[src/rtl/mac_dot_sequencer.sv]
// mac_dot_sequencer: sequences one LEN-pair dot-product job through a shared MAC; optional STALL_TIMEOUT_EN aborts stalled jobs
module mac_dot_sequencer #(
    parameter int DW     = 4,
    parameter int ACCW   = 9,
    parameter int LENW   = 4,
    parameter int TO_CYC = 15
) (
    input  logic            clk,
    input  logic            rst,
    input  logic            start,
    input  logic [LENW-1:0] len,
    output logic            busy,
    output logic            len_err,
    input  logic            in_valid,
    output logic            in_ready,
    input  logic [DW-1:0]   in_a,
    input  logic [DW-1:0]   in_b,
    output logic [DW-1:0]   mac_i,
    output logic [DW-1:0]   mac_j,
    output logic            mac_en,
    output logic            mac_clr,
    input  logic [ACCW-1:0] mac_f,
    output logic            res_valid,
    input  logic            res_ready,
    output logic [ACCW-1:0] result,
    output logic            timeout
);
    typedef enum logic [2:0] {IDLE, CLEAR, RUN, DRAIN, DONE} state_t;
    state_t state, state_nx;
    logic [LENW-1:0] count;
    logic accept;
    logic stall_hit;
    assign accept = (state == RUN) && in_valid;
`ifdef STALL_TIMEOUT_EN
    localparam int TOW = $clog2(TO_CYC + 1);
    logic [TOW-1:0] idle_cnt;
    logic to_flag;
    assign stall_hit = (state == RUN) && !in_valid && (idle_cnt == TOW'(TO_CYC - 1));
    assign timeout = to_flag;
    // Stall counter runs only in RUN; the abort flag is sticky until the result is taken
    always_ff @(posedge clk or posedge rst) begin
        if (rst) begin
            idle_cnt <= '0;
            to_flag  <= 1'b0;
        end else begin
            idle_cnt <= (state != RUN || accept) ? '0 : idle_cnt + 1'b1;
            if (stall_hit)
                to_flag <= 1'b1;
            else if (state == DONE && res_ready)
                to_flag <= 1'b0;
        end
    end
`else
    assign stall_hit = 1'b0;
    assign timeout = 1'b0;
`endif
    // State register
    always_ff @(posedge clk or posedge rst) begin
        if (rst) state <= IDLE;
        else     state <= state_nx;
    end
    // Next-state logic
    always_comb begin
        state_nx = state;
        case (state)
            IDLE:    if (start && len != '0) state_nx = CLEAR;
            CLEAR:   state_nx = RUN;
            RUN:     if ((accept && count == LENW'(1)) || stall_hit) state_nx = DRAIN;
            DRAIN:   state_nx = DONE;
            DONE:    if (res_ready) state_nx = IDLE;
            default: state_nx = IDLE;
        endcase
    end
    // Outputs decoded from state; operands pass through only while streaming
    always_comb begin
        busy      = state != IDLE;
        in_ready  = state == RUN;
        mac_en    = accept;
        mac_clr   = state == CLEAR;
        mac_i     = (state == RUN) ? in_a : '0;
        mac_j     = (state == RUN) ? in_b : '0;
        res_valid = state == DONE;
    end
    // Pair counter, zero-length error pulse and result capture at the end of DRAIN
    always_ff @(posedge clk or posedge rst) begin
        if (rst) begin
            count   <= '0;
            len_err <= 1'b0;
            result  <= '0;
        end else begin
            len_err <= (state == IDLE) && start && (len == '0);
            if (state == IDLE && start && len != '0)
                count <= len;
            else if (accept)
                count <= count - 1'b1;
            if (state == DRAIN)
                result <= mac_f;
        end
    end
endmodule

[config.mk]
export PLATFORM = asap7
export DESIGN_NAME = mac_dot_sequencer
export DESIGN_NICKNAME = d
export VERILOG_FILES = /design/src/rtl/mac_dot_sequencer.sv
export SDC_FILE = /design/constraint.sdc
export NUM_CORES = 1
export LEC_CHECK = 0
export BUFFER_PORTS_ARGS = -buffer_cell BUFx2_ASAP7_75t_R
export CORE_ASPECT_RATIO = 0.8
export CORE_MARGIN = 1.2
export CORE_UTILIZATION = 53
export CORNER = TC
export CTS_BUF_LIST = BUFx8_ASAP7_75t_R
export DETAILED_ROUTE_END_ITERATION = 10
export HOLD_SLACK_MARGIN = 10.0
export PLACE_DENSITY = 0.88
export SYNTH_ARGS = -nofsm -noshare
export SYNTH_HDL_FRONTEND = slang
export SYNTH_SLANG_ARGS = --single-unit
[constraint.sdc]
# times in ps, capacitances in fF
create_clock -name clk -period 600 [get_ports clk]
set_input_delay 120 -clock clk [delete_from_list [all_inputs] [get_ports clk]]
set_output_delay 120 -clock clk [all_outputs]
set_load 2 [all_outputs]
Yosys cells after proc, flatten, opt, wreduce, memory -nomap -nowiden --
Cells that the tools add are included.
Operators by class: multiply operators 0, muxes and demuxes 8, bitwise operators 0, add/sub/neg operators 1, equality and inequality tests 8, reductions and logical operators 12, div/mod/pow operators 0, magnitude comparators 0, shift-type cells 0
Operator list (count):
- $mux W4 | 4
- $pmux W3 S5 | 1
- $mux W3 | 3
- $eq A3 B2 Y1 const B | 2
- $logic_and A1 B1 Y1 | 6
- $eq A4 B1 Y1 const B | 1
- $logic_not A4 Y1 | 1
- $ne A2 B1 Y1 const B | 2
- $reduce_bool A4 Y1 | 1
- $sub A4 B1 Y4 const B | 1
- $eq A3 B1 Y1 const B | 1
- $eq A3 B3 Y1 const B | 1
- $logic_not A3 Y1 | 1
- $reduce_and A3 Y1 | 1
- $reduce_bool A3 Y1 | 1
- $ne A2 B2 Y1 const B | 1
- $reduce_bool A2 Y1 | 1
Word-level totals: latch bits 0, register bits after elaboration 17, logic and storage cells 33, output and inout port bits 24, input bits 26, RAM bits 0, memories kept 0, memory bits (read-only) 0

Logic depth before layout (Yosys ltp) --
Gate-level depths: netlist (run 1).
word-level depth 5, mapped depth 5, depth with buffers taken out 4

Least setup slack after synthesis (run 1) --
Ideal clock, no wire load.
path type register -> output, from reg state[1], to out mac_i[0], path buffers 1, path slack 300.8 ps, data arrival time 179.2 ps, cell stages (with the launch flop) 5, cell sequence DFFASRHQNx1 -> INVx3 -> AND3x1 -> BUFx2 -> AND2x2
On the way: longest elaborated chain between the ends 2
Ends and longest elaborated chain:
- from (decl) | line 29 | state_t state, state_nx;
- from (signal assigned) | line 60 | else state <= state_nx;
- $eq A3 B2 Y1
- net in_ready | line 15 | output logic in_ready,
- $mux W4 | line 80 | mac_i = (state == RUN) ? in_a : '0;
- to (decl) | line 18 | output logic [DW-1:0] mac_i,
The timed path passes the listed nets, and every way through them passes these cells.

Worst setup path in the final report (run 1) --
from reg state[1], to out mac_i[3]
On the way: longest elaborated chain between the ends 2
Ends and longest elaborated chain (line):
- $eq A3 B2 Y1 | 80
- $mux W4 | 80
Every way passes these cells.

==> results.md, run 1 <==
- Status: complete, no violations
- Seq/Total Area, Yosys: 0.471
- CP startpoint: state[1]
- Ys Warns: 1
- Proportion of layout cells with a drive suffix above 1: 0.485
- Setup TNS: 0 ps
- Initial DRC Count: 25
- Yosys cell types: 26
- Clock latency on the worst-skew pair: 44 ps
- Worst-margin pin slew: 166 ps
- DP HPWL: 240 um
- M3 WL: between 100 and 150 um
- CP endpoint kind: output port
- Asr flop ratio synth: 1.00
- Vias in the first global route: roughly 1,100
- Smallest hold slack: 70.4 ps
- Critical path arrival: approximately 250 ps
- Root Buffer: BUFx8
- Placer Congestion: 0.509
- Nets: 190
- Worst-path maximum fanout: 11
- Overflow after GRT: 0
- Clk sink count: 17
- Initial Utilization: 0.564
- FF+latch count, synth: 17
- CTS Buf Count: 3
- CTS max path bufs: 2
- Synth top area share: 0.471
- Synthesized area per cell: approximately 0.14 um2
- CTS tree: built
- Leak: about 13 nW
- Port buffer count: 48
- Setup violators final: 0
- Hold-fix buffers, CTS: 0
- Crit path time final: 372 ps
- PwrDens: ~11,000 nW/um2
- WS Path Type: reg2out
- RR Startpoint: state[2]
- Pins over their slew limit: 0
- F_max: between 2000 and 3000 MHz
- Die ar.: about 56 um2
- Synth-to-Final Area Change: 37.8%
- Non-Filler Instances: a little under 200
- Cell area after synthesis: 13.7 um2
- Die H: approximately 6.9 um
- First-pass GRT wire length: 478 um
- Gr usage total: 0.0662
- Number of iterations in the first detailed-routing pass: 2
- Synth area leaders: DFFASRHQNx1 (47%), INVx1 (6.7%), OA21x2 (6.7%)
- Clock slew at reported path FFs: 13 ps
- Worst Hold Launch: result[7]
- Synth top cells by count: INVx1 (21), DFFASRHQNx1 (17), AND2x2 (10), NAND2x1 (10), OA21x2 (9)
- Mapped Cells: 100
- Routed wl M4: roughly 38 um
- Setup bufs post-CTS: 0
- Ports: 50
- Synth area leader: DFFASRHQNx1
- Pin count of the biggest net entering global routing: 20
- Post-cts sizing count: 0
- DR vias: 1,071
- Core footprint: roughly 24 um2
- Routed length per placed instance: ~1.5 um
- Post-route ant nets: 0
- Max IR drop VDD: about 0.0059 V
- Endpoints failing hold: 0
- Max-slew headroom: 0.482
- Placed cells: between 150 and 200
- Worst min path class: reg2reg
- Most frequent cell after synthesis: INVx1
- RSZ-0062 raised after global routing: false
- # DRC: 0
- WL M2: just over 100 um
- Row count: 16
- Final WL: 290 um
- CP Launch Type: flop
- Worst EP required: around 480 ps
- Max_cap viols: 0
- Diodes inserted: 0
- Routed vias/inst: 5.49
- Fin crit share: 0.620
- CTS H-tree depth: 1
- Ys flop type: DFFASRHQNx1
- Chip Width: around 8.1 um
- Worst clock skew: about 1.7 ps
-- routing by layer --
layer	up-vias	track usage	part of all wire
M3	87	0.117	0.43
M1	421	-	-
M2	537	0.137	0.35
M4	26	0.0366	0.13
M6	0	0	0
M5	0	0.0382	0.079
M7	-	0	0
-- cells by family (layout without fill, tap and decap cells) --
kind of cell | Yosys count | count (layout) | synth area share
AO/OA/AOI/OAI | 16 | 16 | 0.140
other | 2 | 18 | 0.00639
buffers and inverters | 27 | 74 | 0.111
XOR/XNOR | 3 | 3 | 0.0351
AND/OR/NAND/NOR | 35 | 35 | 0.237
flip-flops | 17 | 17 | 0.471
-- final cells by class --
type                       instances  area [um2]
clock buffer                       3       0.525
clock inverter                     1      0.0437
fill                             139        5.39
multi-input combinational         54        5.64
sequential                        17        6.44
tie                               18       0.787
tap                               32       0.933
inverter                          22       0.991
timing repair buffer              48        3.50
-- report_power, final --
part / internal [mW] / leakage [nW] / switching, mW / total (mW)
clock: 0.0173 / 0.742 / 0.0105 / 0.0278
combinational: 0.0592 / 9.36 / 0.0493 / 0.109
sequential: 0.0564 / 3.02 / 0.0179 / 0.0743
total: 0.133 / 13.1 / 0.0777 / 0.211
-- worst max-delay path, cell delays in order, from the launching register on --
cell and delay [ps]:
DFFASRHQNx1 82, INVx3 19, AND3x1 52, AND2x2 32, BUFx2 21
-- cell usage in the layout (no fill, tap or decap), drive strengths merged --
master / instances
OA21: 9
AND3: 6
NAND2: 10
OR2: 1
AO222: 2
AND5: 1
BUF: 51
DFFASRHQN: 17
INV: 23
OR4: 1
AOI21: 1
TIELO: 1
AND4: 2
AND2: 11
AO21: 1
AO32: 1
NOR2: 1
OAI21: 1
AOI221: 1
TIEHI: 17
XNOR2: 3
OR3: 2
-- worst paths after layout --
path	cells after the start	slack [ps]	to
setup / recovery	4	228	mac_i[3]
hold / removal	2	70	result[7]
setup reg to reg	4	339	result[4]
hold reg to reg	2	70	result[7]
max in group asynchronous	2	467	count[2]
min in group asynchronous	2	107	state[2]
-- per-stage QoR --
step                      instance area (um2)  power, mW  utilization  setup slack [ps]
after detailed placement                 18.3      0.184        0.754               266
final                                    18.9      0.211        0.778               228
after global placement                   18.3      0.181        0.754               267
after floorplan                          14.4      0.157            -               301
after CTS                                18.9      0.212        0.778               228
after global routing                     18.9      0.220        0.778               216
-- registers in the layout, indices dropped and copies added, names as in the netlist --
| signal | flops |
|---|---|
| len_err | 1 |
| count | 4 |
| result | 9 |
| state | 3 |
Note: power is estimated with default switching activity, not from simulation.
==> inputs of run 2 (changes only) <==
--- a/config.mk
+++ b/config.mk
@@ -8,12 +8,12 @@
 export BUFFER_PORTS_ARGS = -buffer_cell BUFx2_ASAP7_75t_R
 export CORE_ASPECT_RATIO = 0.8
 export CORE_MARGIN = 1.2
-export CORE_UTILIZATION = 53
+export CORE_UTILIZATION = 44
 export CORNER = TC
 export CTS_BUF_LIST = BUFx8_ASAP7_75t_R
 export DETAILED_ROUTE_END_ITERATION = 10
 export HOLD_SLACK_MARGIN = 10.0
-export PLACE_DENSITY = 0.88
+export PLACE_DENSITY = 0.79
 export SYNTH_ARGS = -nofsm -noshare
 export SYNTH_HDL_FRONTEND = slang
 export SYNTH_SLANG_ARGS = --single-unit
==> constraint.sdc (replaced) <==
# times in ps, capacitances in fF
create_clock -name clk -period 330 [get_ports clk]
set_input_delay 66 -clock clk [delete_from_list [all_inputs] [get_ports clk]]
set_output_delay 66 -clock clk [all_outputs]
set_load 2 [all_outputs]
==> run 2 against run 1 <==
Effect of this change:
- count of clock-buffer cells in the layout unchanged
- die area up 14%
- largest power group unchanged
- via count up 1.0%
- critical path type unchanged
- hold slack worse by 40 ps
- sequential power up 80%
- wire length up 5.5%
- clock power up 87%
- final area up 0.39%
- worst setup slack worse by 220 ps
- clock skew down 0.27 ps
- sequential share of layout area down 0.13 points
- cell count up 1.0%
==> results.md, run 2 (synthesized netlist as in run 1, its figures left out) <==
- CP endpoint kind: output port (unchanged)
- Port buffer count: 48 (unchanged)
- Initial Utilization: 0.485 (was 0.564)
- CTS max path bufs: 2 (unchanged)
- Routed vias/inst: 5.49 (about the same)
- Initial DRC Count: 11 (was 25)
- Routed length per placed instance: 1.55 um (was 1.49 um)
- Final WL: 306 um (was 290 um)
- CTS Buf Count: 3 (unchanged)
- PwrDens: 20,300 nW/um2 (was 11,200 nW/um2)
- Die ar.: 63.8 um2 (was 56.1 um2)
- CP Launch Type: flop (unchanged)
- Root Buffer: BUFx8 (unchanged)
- Worst-path maximum fanout: 11 (unchanged)
- Leak: 13.1 nW (about the same)
- Max-slew headroom: 0.493 (was 0.482)
- DP HPWL: 264 um (was 240 um)
- Setup TNS: 0 ps (unchanged)
- Critical path arrival: 252 ps (about the same)
- # DRC: 0 (unchanged)
- Core footprint: 28.3 um2 (was 24.3 um2)
- Diodes inserted: 0 (unchanged)
- Fin crit share: 0.962
- CP startpoint: state[1] (unchanged)
- Largest register FFs: 9 (unchanged)
- Clock latency on the worst-skew pair: 44 ps (about the same)
- Worst min path class: in2reg (was reg2reg)
- Clock slew at reported path FFs: 14 ps (was 13 ps)
- F_max: between 3000 and 4000 MHz
- Reg2Reg Setup Slack: 74 ps (was 339 ps)
- Nets: 190 (unchanged)
- Pin count of the biggest net entering global routing: 20 (unchanged)
- Proportion of layout cells with a drive suffix above 1: 0.491 (was 0.485)
- Vias in the first global route: 1,093 (was 1,084)
- Endpoints failing hold: 0 (unchanged)
- Clk sink count: 17 (unchanged)
- Placer Congestion: 0.510 (was 0.509)
- Overflow after GRT: 0 (unchanged)
- Worst setup path endpoint: mac_i[1] (was mac_i[3])
- Die H: 7.39 um (was 6.95 um)
- Setup bufs post-CTS: 0 (unchanged)
- Chip Width: 8.64 um (was 8.08 um)
- Final Util: 0.670 (was 0.778)
- Pins over their slew limit: 0 (unchanged)
- CTS H-tree depth: 1 (unchanged)
- Ports: 50 (unchanged)
- Gr usage total: 0.0622 (was 0.0662)
- Max_cap viols: 0 (unchanged)
- First-pass GRT wire length: 493 um (was 478 um)
- Worst EP required: 264 ps (was 480 ps)
- RSZ-0062 raised after global routing: false (unchanged)
- Commonest cells after routing, fill and taps aside: BUFx2 (48), INVx1 (21), DFFASRHQNx1 (17), TIEHIx1 (17) (was BUFx2 (48), INVx1 (22), DFFASRHQNx1 (17), TIEHIx1 (17))
- Synth-to-Final Area Change: 38.3% (was 37.8%)
- Setup violators final: 0 (unchanged)
- Status: complete, no violations (unchanged)
- Post-cts sizing count: 0 (unchanged)
- Worst-case reg-to-reg path depth: 4 (unchanged)
- Row count: 17 (was 16)
- Max IR drop VDD: 0.00443 V (was 0.00587 V)
- Largest reg by FF count: result (unchanged)
- Number of iterations in the first detailed-routing pass: 2 (unchanged)
- WS Path Type: reg2out (unchanged)
- Worst clock skew: 1.43 ps (was 1.71 ps)
- Post-route ant nets: 0 (unchanged)
- CTS tree: built (unchanged)
- Crit Reg-Reg Endpoint: result[8] (was result[4])
- RR Startpoint: state[2] (unchanged)
- Worst-margin pin slew: 162 ps (was 166 ps)
- Most common library cell in the layout ignoring fill and taps: BUFx2 (unchanged)
- DR vias: 1,082 (was 1,071)
- Crit path time final: about 320 ps
- Hold-fix buffers, CTS: 0 (unchanged)
- Largest regs: result (9), count (4), state (3) (unchanged)
[run 2: changes by cell type in the layout (fill, tap and decap cells not counted)]
cell   change
INVx1      -1
INVx2      +1
[run 2: worst max-delay path: stages, from the launching register on]
cell         delay, ps
DFFASRHQNx1         82
INVx3               19
AND3x1              52
AND2x2              32
BUFx2               21
[run 2: per-layer routing]
metal | vias to the layer above | track usage | wire (um)
M7 | - | 0 | 0
M6 | 0 | 0 | 0
M5 | 0 | 0.0330 | 24
M4 | 30 | 0.0283 | 29
M3 | 85 | 0.127 | 146
M2 | 546 | 0.118 | 106
M1 | 421 | - | -
[run 2: area by class of cell]
class | count | area (um2)
Fill cell | 148 | 9.32
Sequential cell | 17 | 6.44
Multi-Input combinational cell | 54 | 5.64
Timing Repair Buffer | 48 | 3.50
Inverter | 22 | 0.991
Tap cell | 34 | 0.991
Tie cell | 18 | 0.787
Clock buffer | 3 | 0.525
Clock inverter | 1 | 0.0583
[run 2: through the flow]
stage          setup slack [ps]  power, mW  cell area (um2)  hold slack (ps)  std cells
2_1_floorplan              84.8      0.285             14.4             62.4        116
3_3_place_gp               69.5      0.330             18.4             70.6        193
3_5_place_dp               59.7      0.336             18.4             70.4        193
4_1_cts                    11.5      0.387             18.9             31.1        197
5_1_grt                    2.06      0.401             18.9             30.7        197
6_report                   12.5      0.385             18.9             30.8        197
[run 2: worst min-delay path by stage]
stage          startpoint  cells past startpoint        end
2_1_floorplan   res_ready                      1   state[2]
3_3_place_gp    result[3]                      2  result[3]
3_5_place_dp    result[4]                      2  result[4]
4_1_cts         res_ready                      2   state[2]
5_1_grt         res_ready                      2   state[2]
6_report        res_ready                      2   state[2]
[run 2: power breakdown]
group	switching, mW	total [mW]	leakage [nW]	internal, mW
Sequential	0.0316	0.134	3.02	0.103
Clock	0.0202	0.0519	0.767	0.0316
Combinational	0.0915	0.199	9.36	0.108
Total	0.143	0.385	13.1	0.242
